--- config.mk ---
export PLATFORM = asap7
export DESIGN_NAME = sdram_burst_sched
export DESIGN_NICKNAME = d
export VERILOG_FILES = /design/src/rtl/sdram_burst_sched.sv
export SDC_FILE = /design/constraint.sdc
export NUM_CORES = 1
export LEC_CHECK = 0
export BUFFER_PORTS_ARGS = -buffer_cell BUFx4_ASAP7_75t_R
export CORE_MARGIN = 2
export CORE_UTILIZATION = 45
export CORNER = BC
export CTS_CLUSTER_SIZE = 24
export DETAILED_ROUTE_END_ITERATION = 8
export GPL_TIMING_DRIVEN = 0
export PLACE_DENSITY_LB_ADDON = 0.15
export SKIP_LAST_GASP = 1
export SYNTH_ARGS = -nofsm -noshare
export SYNTH_HDL_FRONTEND = slang
export SYNTH_SLANG_ARGS = --single-unit
export TNS_END_PERCENT = 30
--- constraint.sdc ---
# times in ps, capacitances in fF
create_clock -name clk -period 190 [get_ports clk]
set_input_delay 19 -clock clk [delete_from_list [all_inputs] [get_ports clk]]
set_output_delay 19 -clock clk [all_outputs]
set_load 1 [all_outputs]
--- src/rtl/sdram_burst_sched.sv ---
// SDRAM burst scheduler: arbitrates write-FIFO drain vs read-FIFO refill,
// drives controller req/ack handshake and wrapping burst addresses.
//
// Ports:
//   clk, rst_n                 clock, async active-low reset
//   sdram_init_done            controller ready; gates arbitration
//   wrf_use, rdf_use           write / read FIFO fill levels
//   wr_load, rd_load           restart write / read address at base
//   sdram_wr_req/sdram_rd_req  registered burst requests
//   sdram_wr_ack/sdram_rd_ack  controller acks (burst ends on falling edge)
//   sys_wraddr, sys_rdaddr     current burst addresses
//   sdwr_byte, sdrd_byte       burst lengths (constant)
//   rd_wrap                    one-cycle pulse on read address wrap
//   busy                       high outside IDLE
module sdram_burst_sched #(
    parameter int          BURST   = 256,
    parameter logic [21:0] WR_BASE = 22'h000000,
    parameter logic [21:0] WR_END  = 22'h3FFFFF,
    parameter logic [21:0] RD_BASE = 22'h000000,
    parameter logic [21:0] RD_END  = 22'h3FFFFF,
    parameter int          RD_LOW  = 128
) (
    input  logic        clk,
    input  logic        rst_n,
    input  logic        sdram_init_done,
    input  logic [8:0]  wrf_use,
    input  logic [8:0]  rdf_use,
    input  logic        wr_load,
    input  logic        rd_load,
    output logic        sdram_wr_req,
    output logic        sdram_rd_req,
    input  logic        sdram_wr_ack,
    input  logic        sdram_rd_ack,
    output logic [21:0] sys_wraddr,
    output logic [21:0] sys_rdaddr,
    output logic [8:0]  sdwr_byte,
    output logic [8:0]  sdrd_byte,
    output logic        rd_wrap,
    output logic        busy
);

    typedef enum logic [2:0] {
        IDLE, WREQ, WBURST, RREQ, RBURST, GAP
    } state_t;

    localparam logic [9:0]  ROOM   = 10'(512 - BURST);
    localparam logic [9:0]  LOW    = 10'(RD_LOW);
    localparam logic [9:0]  FULL   = 10'(BURST);
    localparam logic [22:0] STEP   = 23'(BURST);
    localparam logic [22:0] WR_LIM = {1'b0, WR_END} - STEP + 23'd1;
    localparam logic [22:0] RD_LIM = {1'b0, RD_END} - STEP + 23'd1;

    state_t state, state_nx;

    logic        wr_ack_d, rd_ack_d;
    logic        wr_pend, rd_pend;
    logic        wr_fall, rd_fall;
    logic        wr_adv, rd_adv;
    logic        wr_in_burst, rd_in_burst;
    logic        rd_room, rd_urgent, wr_full;
    logic [22:0] wr_sum, rd_sum;
    logic        wr_wrap_c, rd_wrap_c;

    assign sdwr_byte = 9'(BURST);
    assign sdrd_byte = 9'(BURST);

    assign rd_room   = {1'b0, rdf_use} <= ROOM;
    assign rd_urgent = ({1'b0, rdf_use} < LOW) && rd_room;
    assign wr_full   = {1'b0, wrf_use} >= FULL;

    assign wr_fall = wr_ack_d & ~sdram_wr_ack;
    assign rd_fall = rd_ack_d & ~sdram_rd_ack;
    assign wr_adv  = (state == WBURST) && wr_fall;
    assign rd_adv  = (state == RBURST) && rd_fall;

    assign wr_in_burst = (state == WREQ) || (state == WBURST);
    assign rd_in_burst = (state == RREQ) || (state == RBURST);

    // 23-bit sums so a 22-bit overflow is visible as bit 22
    assign wr_sum    = {1'b0, sys_wraddr} + STEP;
    assign rd_sum    = {1'b0, sys_rdaddr} + STEP;
    assign wr_wrap_c = wr_sum[22] || (wr_sum > WR_LIM);
    assign rd_wrap_c = rd_sum[22] || (rd_sum > RD_LIM);

    always_comb begin
        state_nx = state;
        unique case (state)
            IDLE: begin
                if (sdram_init_done) begin
                    if (rd_urgent)    state_nx = RREQ;
                    else if (wr_full) state_nx = WREQ;
                    else if (rd_room) state_nx = RREQ;
                end
            end
            WREQ:    if (sdram_wr_ack) state_nx = WBURST;
            WBURST:  if (wr_fall)      state_nx = GAP;
            RREQ:    if (sdram_rd_ack) state_nx = RBURST;
            RBURST:  if (rd_fall)      state_nx = GAP;
            GAP:     state_nx = IDLE;
            default: state_nx = IDLE;
        endcase
    end

    always_ff @(posedge clk or negedge rst_n) begin
        if (!rst_n) begin
            state        <= IDLE;
            sdram_wr_req <= 1'b0;
            sdram_rd_req <= 1'b0;
            busy         <= 1'b0;
            rd_wrap      <= 1'b0;
            wr_ack_d     <= 1'b0;
            rd_ack_d     <= 1'b0;
            wr_pend      <= 1'b0;
            rd_pend      <= 1'b0;
            sys_wraddr   <= WR_BASE;
            sys_rdaddr   <= RD_BASE;
        end else begin
            state        <= state_nx;
            sdram_wr_req <= (state_nx == WREQ);
            sdram_rd_req <= (state_nx == RREQ);
            busy         <= (state_nx != IDLE);
            wr_ack_d     <= sdram_wr_ack;
            rd_ack_d     <= sdram_rd_ack;
            rd_wrap      <= 1'b0;

            // a load seen during its own burst is deferred to burst end
            if (wr_adv) begin
                wr_pend <= 1'b0;
                if (wr_pend || wr_load || wr_wrap_c)
                    sys_wraddr <= WR_BASE;
                else
                    sys_wraddr <= wr_sum[21:0];
            end else if (wr_load) begin
                if (wr_in_burst) wr_pend    <= 1'b1;
                else             sys_wraddr <= WR_BASE;
            end

            if (rd_adv) begin
                rd_pend <= 1'b0;
                if (rd_pend || rd_load) begin
                    sys_rdaddr <= RD_BASE;
                end else if (rd_wrap_c) begin
                    sys_rdaddr <= RD_BASE;
                    rd_wrap    <= 1'b1;
                end else begin
                    sys_rdaddr <= rd_sum[21:0];
                end
            end else if (rd_load) begin
                if (rd_in_burst) rd_pend    <= 1'b1;
                else             sys_rdaddr <= RD_BASE;
            end
        end
    end

endmodule

---- Word-level counts from Yosys, hierarchy flattened ----
Cells that the tools add are included.
storage, ports and cells
  register bits ........................... 55
  word-level logic and storage cells ...... 77
  output and inout port bits .............. 66
  input port bits ......................... 25
cells by class
  mux-type cells .......................... 27
  bitwise gates (word level) .............. 4
  add/subtract/negate cells ............... 2
  equal/unequal tests ..................... 8
  order comparisons ....................... 5
  reduce and logical (&&, ||, !) cells .... 20
operators with widths
  kind                                                              count
  2-to-1 mux 22 bit                                                 9
  adder 22 x 9 -> 23 bit (second input constant)                    2
  greater-than comparator 23 x 22 -> 1 bit (second input constant)  2
  2-to-1 mux 3 bit                                                  8
  one-hot mux 3 bit (5 select lines)                                1
  equality test 3 x 2 -> 1 bit (second input constant)              3
  greater-or-equal comparator 9 bit (second input constant)         1
  <= comparator 9 bit (second input constant)                       1
  less-than comparator 9 x 8 -> 1 bit (second input constant)       1
  2-to-1 mux 1 bit                                                  9
  AND reduction 2 bit                                               4
  nonzero test 2 bit                                                4
  logical OR 1 bit                                                  7
  equality test 3 x 1 -> 1 bit (second input constant)              2
  inequality test 2 bit (second input constant)                     2
  equality test 3 bit (second input constant)                       1
  logical AND 1 bit                                                 3
  zero test 3 bit                                                   1
  nonzero test 3 bit                                                1
  AND 1 bit                                                         2
  NOT 1 bit                                                         2

---- Longest topological paths before layout ----
Gate-level depths: netlist of run 1.
  word-level depth ........................ 7
  mapped depth ............................ 7
  gate-level depth less buffers ........... 5

---- Least setup slack after synthesis of run 1 ----
OpenSTA, ideal clock, no wires.
  kind .................................... register to register
  start ................................... reg state[2]
  end ..................................... reg sys_rdaddr[10]
  required time ........................... 174.6 ps
  path slack .............................. -8.3 ps
  setup time .............................. 15.4 ps
  data arrival time ....................... 182.9 ps
  cell stages (with the launch flop) ...... 7
  buffers on the path ..................... 2
  clock period less this slack ............ 198.3 ps
  path through ............................ DFFASRHQNx1 BUFx3 OR5x1 AO211x2 BUFx4f OR4x1 OAI21x1
on the way
  word-level cells in the longest chain between the ends .. 4
  elaborated cells on any way between the ends .. 8
  classes of those cells .................. eq/ne (3); mux (1); reduce/logical (4)
RTL lines
  element                                                                       RTL line  RTL
  start: declaration                                                            53        state_t state, state_nx;
  start signal: assignment                                                      118       state <= state_nx;
  equality test 3 bit or equality test 3 x 2 -> 1 bit (tied branches)           74, 77
  logical AND 1 bit or logical OR 1 bit (tied branches)                         74, 77
  inequality test 2 bit (no source line) or nonzero test 2 bit (tied branches)  --
  AND reduction 2 bit (no source line)                                          --
  end signal: assignment                                                        146       sys_rdaddr <= rd_sum[21:0];
  end: declaration                                                              35        output logic [21:0] sys_rdaddr,
Several ways; a longest one is shown, not always the timed one.
A chain may end at the register's enable or synchronous reset.

---- Worst setup path in the final report of run 1 ----
Ends and elaborated chain as after synthesis.

==> metrics.csv, run 1 <==
metric,value,unit
status,finished with violations,
violated checks,setup timing,
wire length per cell,1.59,um
crit-path cells,"BUFx6f, OR5x1, AO211x2, BUFx6f, OR4x1, OAI21x1",
top-count cell post-synth,INVx1,
Crit path required time,216,ps
Final ANT Viol Nets,0,
GR Layer Usage M3,0.118,
Inst Count DP,457,
Final setup viols,2,
effective utilization at floorplan,0.469,
CP Data Arrival Time,218,ps
DR vias,2913,
GR Util M2,0.127,
final WL,810,um
"CTS clk-pin slew, worst paths",26,ps
simple-gate area share of the yosys netlist,0.205,
Crit Path Max Fanout,7,
hold path startpoint,sdram_wr_ack,
adder-cell share of the synthesized area,0,
Yosys reg bits,39,
unrepaired setup endpoints after global routing,true,
"slowest stage cell, crit path",DFFASRHQNx1,
Slew Limit Fails,0,
Peak VDD IR,6.02,mV
Non-Filler Instances,510,
Crit path top cell by count,BUFx6f,
gpl congestion,0.577,
Die X,12.9,um
Final period util,1.01,
vias in the first global route,2684,
full die area,166,sq um
"top cells by area, synth","DFFASRHQNx1 (41%), BUFx2 (8.2%), INVx1 (5.3%), OAI21x1 (4.6%), OR4x1 (4.3%)",
origin of the critical flop-to-flop path,state[2],
io pins,91,
Crit path buffers/inverters,2,
"top cells by count, synth","INVx1 (43), BUFx2 (40), DFFASRHQNx1 (39), OR4x1 (15), OAI21x1 (14)",
leading area contributor after synthesis,DFFASRHQNx1,
largest net degree at the start of global routing,33,
Top Usage Layer GRT,M2,
CP startpoint kind,register,
GRT Overall Usage,0.0594,
Avg Vias per Cell,5.71,
post-synthesis compound-gate area fraction,0.217,
Chip Height,12.9,um
register area,14.8,sq um
maximum clock path buffer count,2,
R2R depth,6,
Area after DPL,45.6,sq um
Core ar.,76.0,sq um
RR Endpoint,sys_rdaddr[10],
share of synthesized registers carrying an async set or reset,1.00,
# port buffers,48,
CTS tree,built,
kind of critical path,reg -> reg,
P_leak,29.0,nW
M4 GRT Util,0.0277,
Syn Std Cell Area,35.7,sq um
PD cells,23500,nW/um^2
clk sink count,39,
Fmax,5.21,GHz
Max-Cap Viols,0,
gr ovfl total,0,
# DRC,0,
worst skew pair latency,39,ps
"Largest delay share family, worst path",simple AND/OR/NAND/NOR gates,
Multi-input gate area,15.7,sq um
Layout Skew,3.53,ps
Nets,470,
max_slew headroom,0.794,
post-synthesis cell count,274,
minimum clock period,192,ps
Synth Area per Inst,0.130,sq um
Synth warnings,1,
Netlist cell types,37,
sequential area share after synthesis,0.415,
worst setup margin,-1.80,ps
CP endpoint kind,register,
"Design Area, Final",50.7,sq um
Hold Crit Depth,3,
largest family of logic cells by synthesized area,compound AO/OA/AOI/OAI gates,
root buffer cell,BUFx2,
HPWL Detailed,619,um
"Area growth, synth to finish",42.3,%
top-area cell type share of the netlist area,0.415,
share of cells above drive strength 1,0.444,
worst min-delay path class,in -> reg,
first-pass GRT wire length,1310,um
number of fill cells,468,
DRT Pass-1 Iters,3,
worst slew pin tran,65.8,ps
Hold Fails Final Rpt,0,
post-synthesis xor/xnor area fraction,0.00899,
hold endpoint,wr_ack_d,
ys flop type,DFFASRHQNx1,
r2r setup slk,-2,ps
Fin Hold WS,7.27,ps
# diodes,0,
CTS H-tree depth,2,
CTS Buf Count,5,
Std-Cell Rows,32,
DRT iter0 DRCs,34,
Worst path max stage delay,51,ps
metrics by stage:
step	power (mW)	TNS (ps)	utilization	setup WS (ps)
6_report	1.19	-2.46	0.667	-1.80
5_1_grt	1.24	-47.6	0.667	-5.67
4_1_cts	1.14	-4.52	0.655	-1.63
2_1_floorplan	0.741	-6.26	-	-3.22
3_5_place_dp	0.838	-186	0.599	-13.8
3_3_place_gp	0.836	-176	0.599	-14.1
registers in the layout (all words and copies together) (netlist names):
register and cells:
busy 1, sdram_wr_req 1, wr_ack_d 1, state 3, sys_wraddr 14, sys_rdaddr 14
rd_wrap 1, rd_ack_d 1, rd_pend 1, sdram_rd_req 1, wr_pend 1
worst max-delay path by stage:
stage | startpoint | to | cells past startpoint
global route | state[2] | sys_rdaddr[10] | 6
finish | state[2] | sys_rdaddr[10] | 6
floorplan | sys_rdaddr[9] | sys_rdaddr[19] | 4
CTS | state[1] | sys_rdaddr[21] | 7
detailed placement | state[0] | sys_rdaddr[13] | 6
global placement | state[0] | sys_rdaddr[13] | 6
final cells by class:
type,count,area share
tie cells,73,0.0629
inverters,44,0.0397
clock buffers,8,0.0155
repair buffers,94,0.175
well taps,64,0.0368
multi-input cells,144,0.309
plain buffers,44,0.0698
flip-flops and latches,39,0.291
worst register-to-register path, stage delays in order, from the launching register on:
cell and delay, ps:
DFFASRHQNx1 51, BUFx6f 19, OR5x1 36, AO211x2 23, BUFx6f 16, OR4x1 27, OAI21x1 7
routing by layer:
| metal | wire [um] | share of wire | up-vias |
|---|---|---|---|
| M7 | 0 | 0 | - |
| M1 | - | - | 1164 |
| M2 | 300 | 0.37 | 1520 |
| M3 | 380 | 0.47 | 181 |
| M6 | 0 | 0 | 0 |
| M4 | 89 | 0.11 | 48 |
| M5 | 40 | 0.049 | 0 |
power breakdown:
group,internal (mW),total [mW],switching [mW]
combinational,0.385,0.714,0.329
clock,0.0894,0.189,0.100
sequential,0.260,0.286,0.0266
total,0.734,1.19,0.456
cells by family after synthesis:
| family | Yosys count |
|---|---|
| buf+inv | 89 |
| simple gates | 77 |
| compound gates | 65 |
| flops | 39 |
| xor+xnor | 2 |
| other cells | 2 |
cell usage in the layout (no fill, tap or decap), drive strengths merged, types with 3 or more instances in the layout:
cell / instances
OAI21: 14
OR3: 13
AND5: 3
OR2: 4
INV: 44
OR4: 16
TIEHI: 41
NOR2: 12
BUF: 146
AO21: 12
NAND2: 9
OA21: 12
AND3: 5
AOI21: 4
TIELO: 32
AND2: 9
OA211: 11
DFFASRHQN: 39
timing repair:
action,in CTS,in global routing
resized for setup,11,6
setup endpoints to repair,24,26
setup buffers,29,6
cloned,2,1
endpoints found under the hold margin,42,0
pin swaps,6,6
hold buffers,8,0
Note: power is estimated with default switching activity, not from simulation.
==> run 2: changes to the inputs <==
ABC_AREA = 1   (was unset)
CTS_BUF_LIST = BUFx4_ASAP7_75t_R   (was unset)
==> run 2 against run 1 <==
  * The run still ends with setup timing unresolved
  * Cell area is 7.0% higher
  * Clock power is 2% lower
  * Synthesized area is 16% higher
  * Clock-buffer cell count is 3 lower
  * Highest routed layer unchanged
==> metrics.csv, run 2 <==
metric,value,unit
DRT iter0 DRCs,38,
maximum clock path buffer count,2,
origin of the critical flop-to-flop path,state[2],
status,finished with violations,
Synth warnings,1,
"commonest non-fill, non-tap cells in the layout","BUFx4 (53), NAND2x1 (43), TIEHIx1 (41)",
CTS H-tree depth,2,
Crit Path Max Fanout,10,
root buffer cell,BUFx4,
Avg Vias per Cell,5.17,
top-count cell post-synth,NAND2x1,
PD cells,18000,nW/um^2
CP startpoint kind,register,
leading area contributor after synthesis,DFFASRHQNx1,
crit path to,sys_rdaddr[12],
"commonest non-fill, non-tap cell in the layout",BUFx4,
"top cells by area, synth","DFFASRHQNx1 (36%), NAND2x1 (9.3%), OAI21x1 (9.0%), XOR2x2 (7.0%), NOR2x1 (6.6%)",
violated checks,setup timing,
CTS tree,built,
Peak VDD IR,4.83,mV
adder-cell share of the synthesized area,0,
effective utilization at floorplan,0.473,
worst setup margin,-0.670,ps
Area after DPL,51.2,sq um
Inst Count DP,498,
Fin Setup TNS,-0.670,ps
gr ovfl total,0,
worst min-delay path class,in -> reg,
Fin Hold WS,6.42,ps
Yosys reg bits,39,
# diodes,0,
Die X,13.6,um
largest family of logic cells by synthesized area,simple AND/OR/NAND/NOR gates,
full die area,184,sq um
Netlist cell types,29,
wire length per cell,1.49,um
Fmax,5.24,GHz
"Core Util, Final",0.622,
"CTS clk-pin slew, worst paths",19,ps
clk sink count,39,
Place WS,-6.79,ps
"Area growth, synth to finish",31.5,%
Worst path max stage delay,48,ps
"Largest delay share family, worst path",buffers and inverters,
sequential area share after synthesis,0.358,
Layout Skew,2.67,ps
GR Util M2,0.106,
Syn Std Cell Area,41.3,sq um
CP endpoint kind,register,
Chip Height,13.6,um
Nets,485,
max_slew headroom,0.760,
share of synthesized registers carrying an async set or reset,1.00,
worst slew pin tran,76.7,ps
GRT Overall Usage,0.0532,
DRT Pass-1 Iters,2,
crit-path cells,"BUFx3, INVx4, NAND3x1, INVx2, NAND2x2, OAI21x1, INVx4, BUFx12f, NAND2x2, OAI21x1",
first-pass GRT wire length,1270,um
worst skew pair latency,43,ps
CP Data Arrival Time,220,ps
Non-Filler Instances,529,
kind of critical path,reg -> reg,
simple-gate area share of the yosys netlist,0.288,
# DRC,0,
GR Layer Usage M3,0.108,
Power Total,0.979,mW
Synth Area per Inst,0.133,sq um
final WL,790,um
"slowest stage cell, crit path",DFFASRHQNx1,
unrepaired setup endpoints after global routing,true,
Crit path buffers/inverters,5,
R2R depth,10,
P_leak,32.0,nW
ys flop type,DFFASRHQNx1,
Slew Limit Fails,0,
Top Usage Layer GRT,M3,
Largest regs,"sys_rdaddr: 14 flops, sys_wraddr: 14 flops, state: 3 flops",
post-synthesis xor/xnor area fraction,0.0777,
gpl congestion,0.530,
Final period util,1.00,
r2r setup slk,-0.7,ps
Max-Cap Viols,0,
Final ANT Viol Nets,0,
post-synthesis compound-gate area fraction,0.128,
largest net degree at the start of global routing,40,
# port buffers,48,
minimum clock period,191,ps
Critical Path Start,state[2],
CTS Buf Count,5,
Core ar.,87.2,sq um
M4 WL,82,um
number of fill cells,515,
HPWL Detailed,642,um
vias in the first global route,2695,
"top cells by count, synth","NAND2x1 (44), INVx1 (40), DFFASRHQNx1 (39), BUFx2 (34), OAI21x1 (32)",
DR vias,2737,
Hold Fails Final Rpt,0,
top-area cell type share of the netlist area,0.358,
critical path depth,10,
Crit path required time,219,ps
RR Endpoint,sys_rdaddr[12],
M3 WL,387,um
M4 GRT Util,0.0280,
post-synthesis cell count,311,
Final setup viols,1,
io pins,91,
share of cells above drive strength 1,0.388,
Std-Cell Rows,34,
M2 WL,285,um
"Design Area, Final",54.3,sq um
[run 2: changes by cell type after synthesis, sizes merged, moves of 13 or more]
cell,delta
OAI21,+18
OR4,-15
OR3,-13
NAND2,+51
NOR2,+23
XOR2,+18
[run 2: how the worst min path moves through the flow]
stage | from | depth (start not counted) | to | slack [ps]
4_1_cts | rst_n | 2 | sys_rdaddr[16] | 0.6
2_1_floorplan | rst_n | 0 | busy | 2
5_1_grt | wr_load | 4 | wr_pend | 6
3_5_place_dp | sdram_wr_ack | 1 | wr_ack_d | 29
6_report | wr_load | 4 | wr_pend | 6
3_3_place_gp | sdram_wr_ack | 1 | wr_ack_d | 29
[run 2: power by group]
group | total, mW | internal (mW) | switching [mW]
clock | 0.185 | 0.0716 | 0.113
combinational | 0.533 | 0.225 | 0.308
sequential | 0.261 | 0.242 | 0.0186
total | 0.979 | 0.538 | 0.440
[run 2: tightest hold or removal path, cell delays in order]
cell	delay (ps)
BUFx4	17
INVx1	7
AO21x1	12
AOI22x1	6
[run 2: cells by family (layout without fill, tap and decap cells)]
kind of cell / Yosys count / in the layout
buffers and inverters: 90 / 169
AOI/OAI and AO/OA: 46 / 46
other: 2 / 73
xor gates and xnor gates: 20 / 20
DFF: 39 / 39
and+or+nand+nor: 114 / 114
[run 2: cell type report]
| cell class | instances | area [sq um] | share of cell area |
|---|---|---|---|
| Multi-Input combinational cell | 180 | 20.7 | 0.381 |
| Sequential cell | 39 | 14.8 | 0.272 |
| Timing Repair Buffer | 71 | 6.88 | 0.127 |
| Buffer | 40 | 3.59 | 0.0661 |
| Tie cell | 73 | 3.19 | 0.0588 |
| Inverter | 50 | 2.43 | 0.0449 |
| Tap cell | 68 | 1.98 | 0.0365 |
| Clock buffer | 5 | 0.510 | 0.00940 |
| Clock inverter | 3 | 0.233 | 0.00430 |
[run 2: per-layer routing]
layer,vias to the layer above,part of all wire
M2,1426,0.36
M7,-,0
M4,47,0.10
M3,133,0.49
M5,0,0.043
M6,0,0
M1,1131,-
[run 2: repair_timing]
action | in CTS | in global routing
pin swaps | 0 | 3
setup buffers | 6 | 10
cloned | 0 | 1
hold buffers | 5 | 1
gates resized for setup | 1 | 5
setup endpoints to repair | 21 | 20
hold endpoints to repair | 41 | 1
==> run 3: changes to the inputs <==
CORE_ASPECT_RATIO = 1.25   (was unset)
==> run 3 against run 2 <==
  * The run now ends clean
  * Worst setup slack better by 8.6 ps
  * Non-clock buffer count is 2 lower
  * Combinational power up 4.9%
  * Sequential share of layout area fell by 0.47 points
  * Largest power group unchanged
  * Highest routed layer unchanged
==> metrics.csv, run 3 (synthesis results as in run 2) <==
metric,value,unit
CP endpoint kind,register,
unrepaired setup endpoints after global routing,true,
# diodes,0,
CP startpoint kind,register,
CTS Buf Count,5,
Chip Height,14.7,um
max_slew headroom,0.757,
Largest regs,"sys_rdaddr: 14 flops, sys_wraddr: 14 flops, state: 3 flops",
CTS tree,built,
maximum clock path buffer count,2,
"Area growth, synth to finish",33.9,%
minimum clock period,182,ps
CTS H-tree depth,2,
clk sink count,39,
"commonest non-fill, non-tap cells in the layout","BUFx4 (54), BUFx2 (41), TIEHIx1 (41)",
Avg Vias per Cell,5.04,
GRT Overall Usage,0.0518,
DR vias,2709,
io pins,91,
PD cells,18200,nW/um^2
Fin Hold WS,6.40,ps
largest net degree at the start of global routing,40,
register share of total power,0.257,
worst skew pair latency,42,ps
Power Total,1.01,mW
gpl congestion,0.516,
DRT Pass-1 Iters,2,
"Design Area, Final",55.2,sq um
# port buffers,48,
Switch Pwr,0.456,mW
effective utilization at floorplan,0.462,
M3 WL,374,um
P_leak,32.5,nW
Crit path required time,219,ps
Sw Share,0.453,
Die X,12.6,um
share of cells above drive strength 1,0.412,
Final period util,0.958,
final WL,768,um
HPWL Detailed,623,um
gr ovfl total,0,
Fmax,5.49,GHz
Nets,483,
Peak VDD IR,5.77,mV
wire length per cell,1.43,um
full die area,185,sq um
vias in the first global route,2566,
root buffer cell,BUFx4,
Std-Cell Rows,39,
"commonest non-fill, non-tap cell in the layout",BUFx4,
kind of critical path,reg -> reg,
Max-Cap Viols,0,
CP Data Arrival Time,211,ps
worst min-delay path class,in -> reg,
Hold Fails Final Rpt,0,
Crit Path Max Fanout,4,
Area after DPL,51.5,sq um
"CTS clk-pin slew, worst paths",19,ps
# DRC,0,
Final setup viols,0,
Core ar.,89.3,sq um
worst slew pin tran,77.6,ps
Layout Skew,2.49,ps
Slew Limit Fails,0,
cell-internal power,0.550,mW
"Core Util, Final",0.619,
clock power share,0.188,
Fin Setup TNS,0,ps
status,"complete, no violations",
number of fill cells,528,
M4 WL,78,um
DRT iter0 DRCs,17,
M2 WL,278,um
first-pass GRT wire length,1250,um
combinational share of power,0.555,
Final ANT Viol Nets,0,
run 3: critical path, cell delays in order, from the launching register on:
cell and delay (ps):
DFFASRHQNx1 51, NOR2x1 17, BUFx3 17, NAND2x1 12, NOR2x2 14, NAND2x1 16, NOR2x1 13, INVx1 9
NAND2x1 8, OAI21x1 10
run 3: worst paths after layout:
| kind | startpoint | end | slack [ps] | cells past startpoint |
|---|---|---|---|---|
| max | sys_wraddr[13] | sys_wraddr[19] | 8 | 9 |
| min | sdram_rd_ack | rd_ack_d | 6 | 3 |
| max reg2reg | sys_wraddr[13] | sys_wraddr[19] | 8 | 9 |
| min reg2reg | wr_pend | wr_pend | 39 | 1 |
| max in group asynchronous | rst_n | sys_rdaddr[15] | 140 | 4 |
| min in group asynchronous | rst_n | sys_rdaddr[16] | 11 | 3 |
run 3: cell type report:
cell class	instances	area, sq um	area share
buffer	40	3.59	0.0649
clock buffer	6	0.612	0.0111
clock inverter	2	0.146	0.00264
inverter	50	2.43	0.0441
multi-input combinational	180	21.5	0.389
sequential	39	14.8	0.268
tap	78	2.27	0.0412
tie	73	3.19	0.0578
timing repair buffer	69	6.69	0.121
run 3: per-stage QoR:
step / setup WS (ps) / std cells
floorplan: 3.79 / 382
global placement: -6.39 / 508
detailed placement: -7.38 / 508
CTS: 1.33 / 528
global route: -1.41 / 537
finish: 7.96 / 537
run 3: per-layer routing:
metal	part of all wire	up-vias	GRT usage
M7	0	-	0
M6	0	0	0
M3	0.49	132	0.106
M5	0.047	0	0.0185
M1	-	1125	-
M2	0.36	1411	0.103
M4	0.10	41	0.0255
run 3: timing repair:
action / 4_1_cts / 5_1_grt
gates resized for setup: 2 / 18
endpoints found under the hold margin: 41 / 5
setup endpoints to repair: 21 / 20
hold buffers: 6 / 1
gates cloned: 0 / 2
pin swaps: 1 / 6
setup buffers: 6 / 6
run 3: power by group through the flow:
stage	clock network [mW]	registers [mW]	logic (mW)
2_1_floorplan	0	0.271	0.395
3_3_place_gp	0	0.274	0.461
3_5_place_dp	0	0.273	0.463
4_1_cts	0.193	0.266	0.485
5_1_grt	0.203	0.260	0.587
6_report	0.189	0.259	0.559
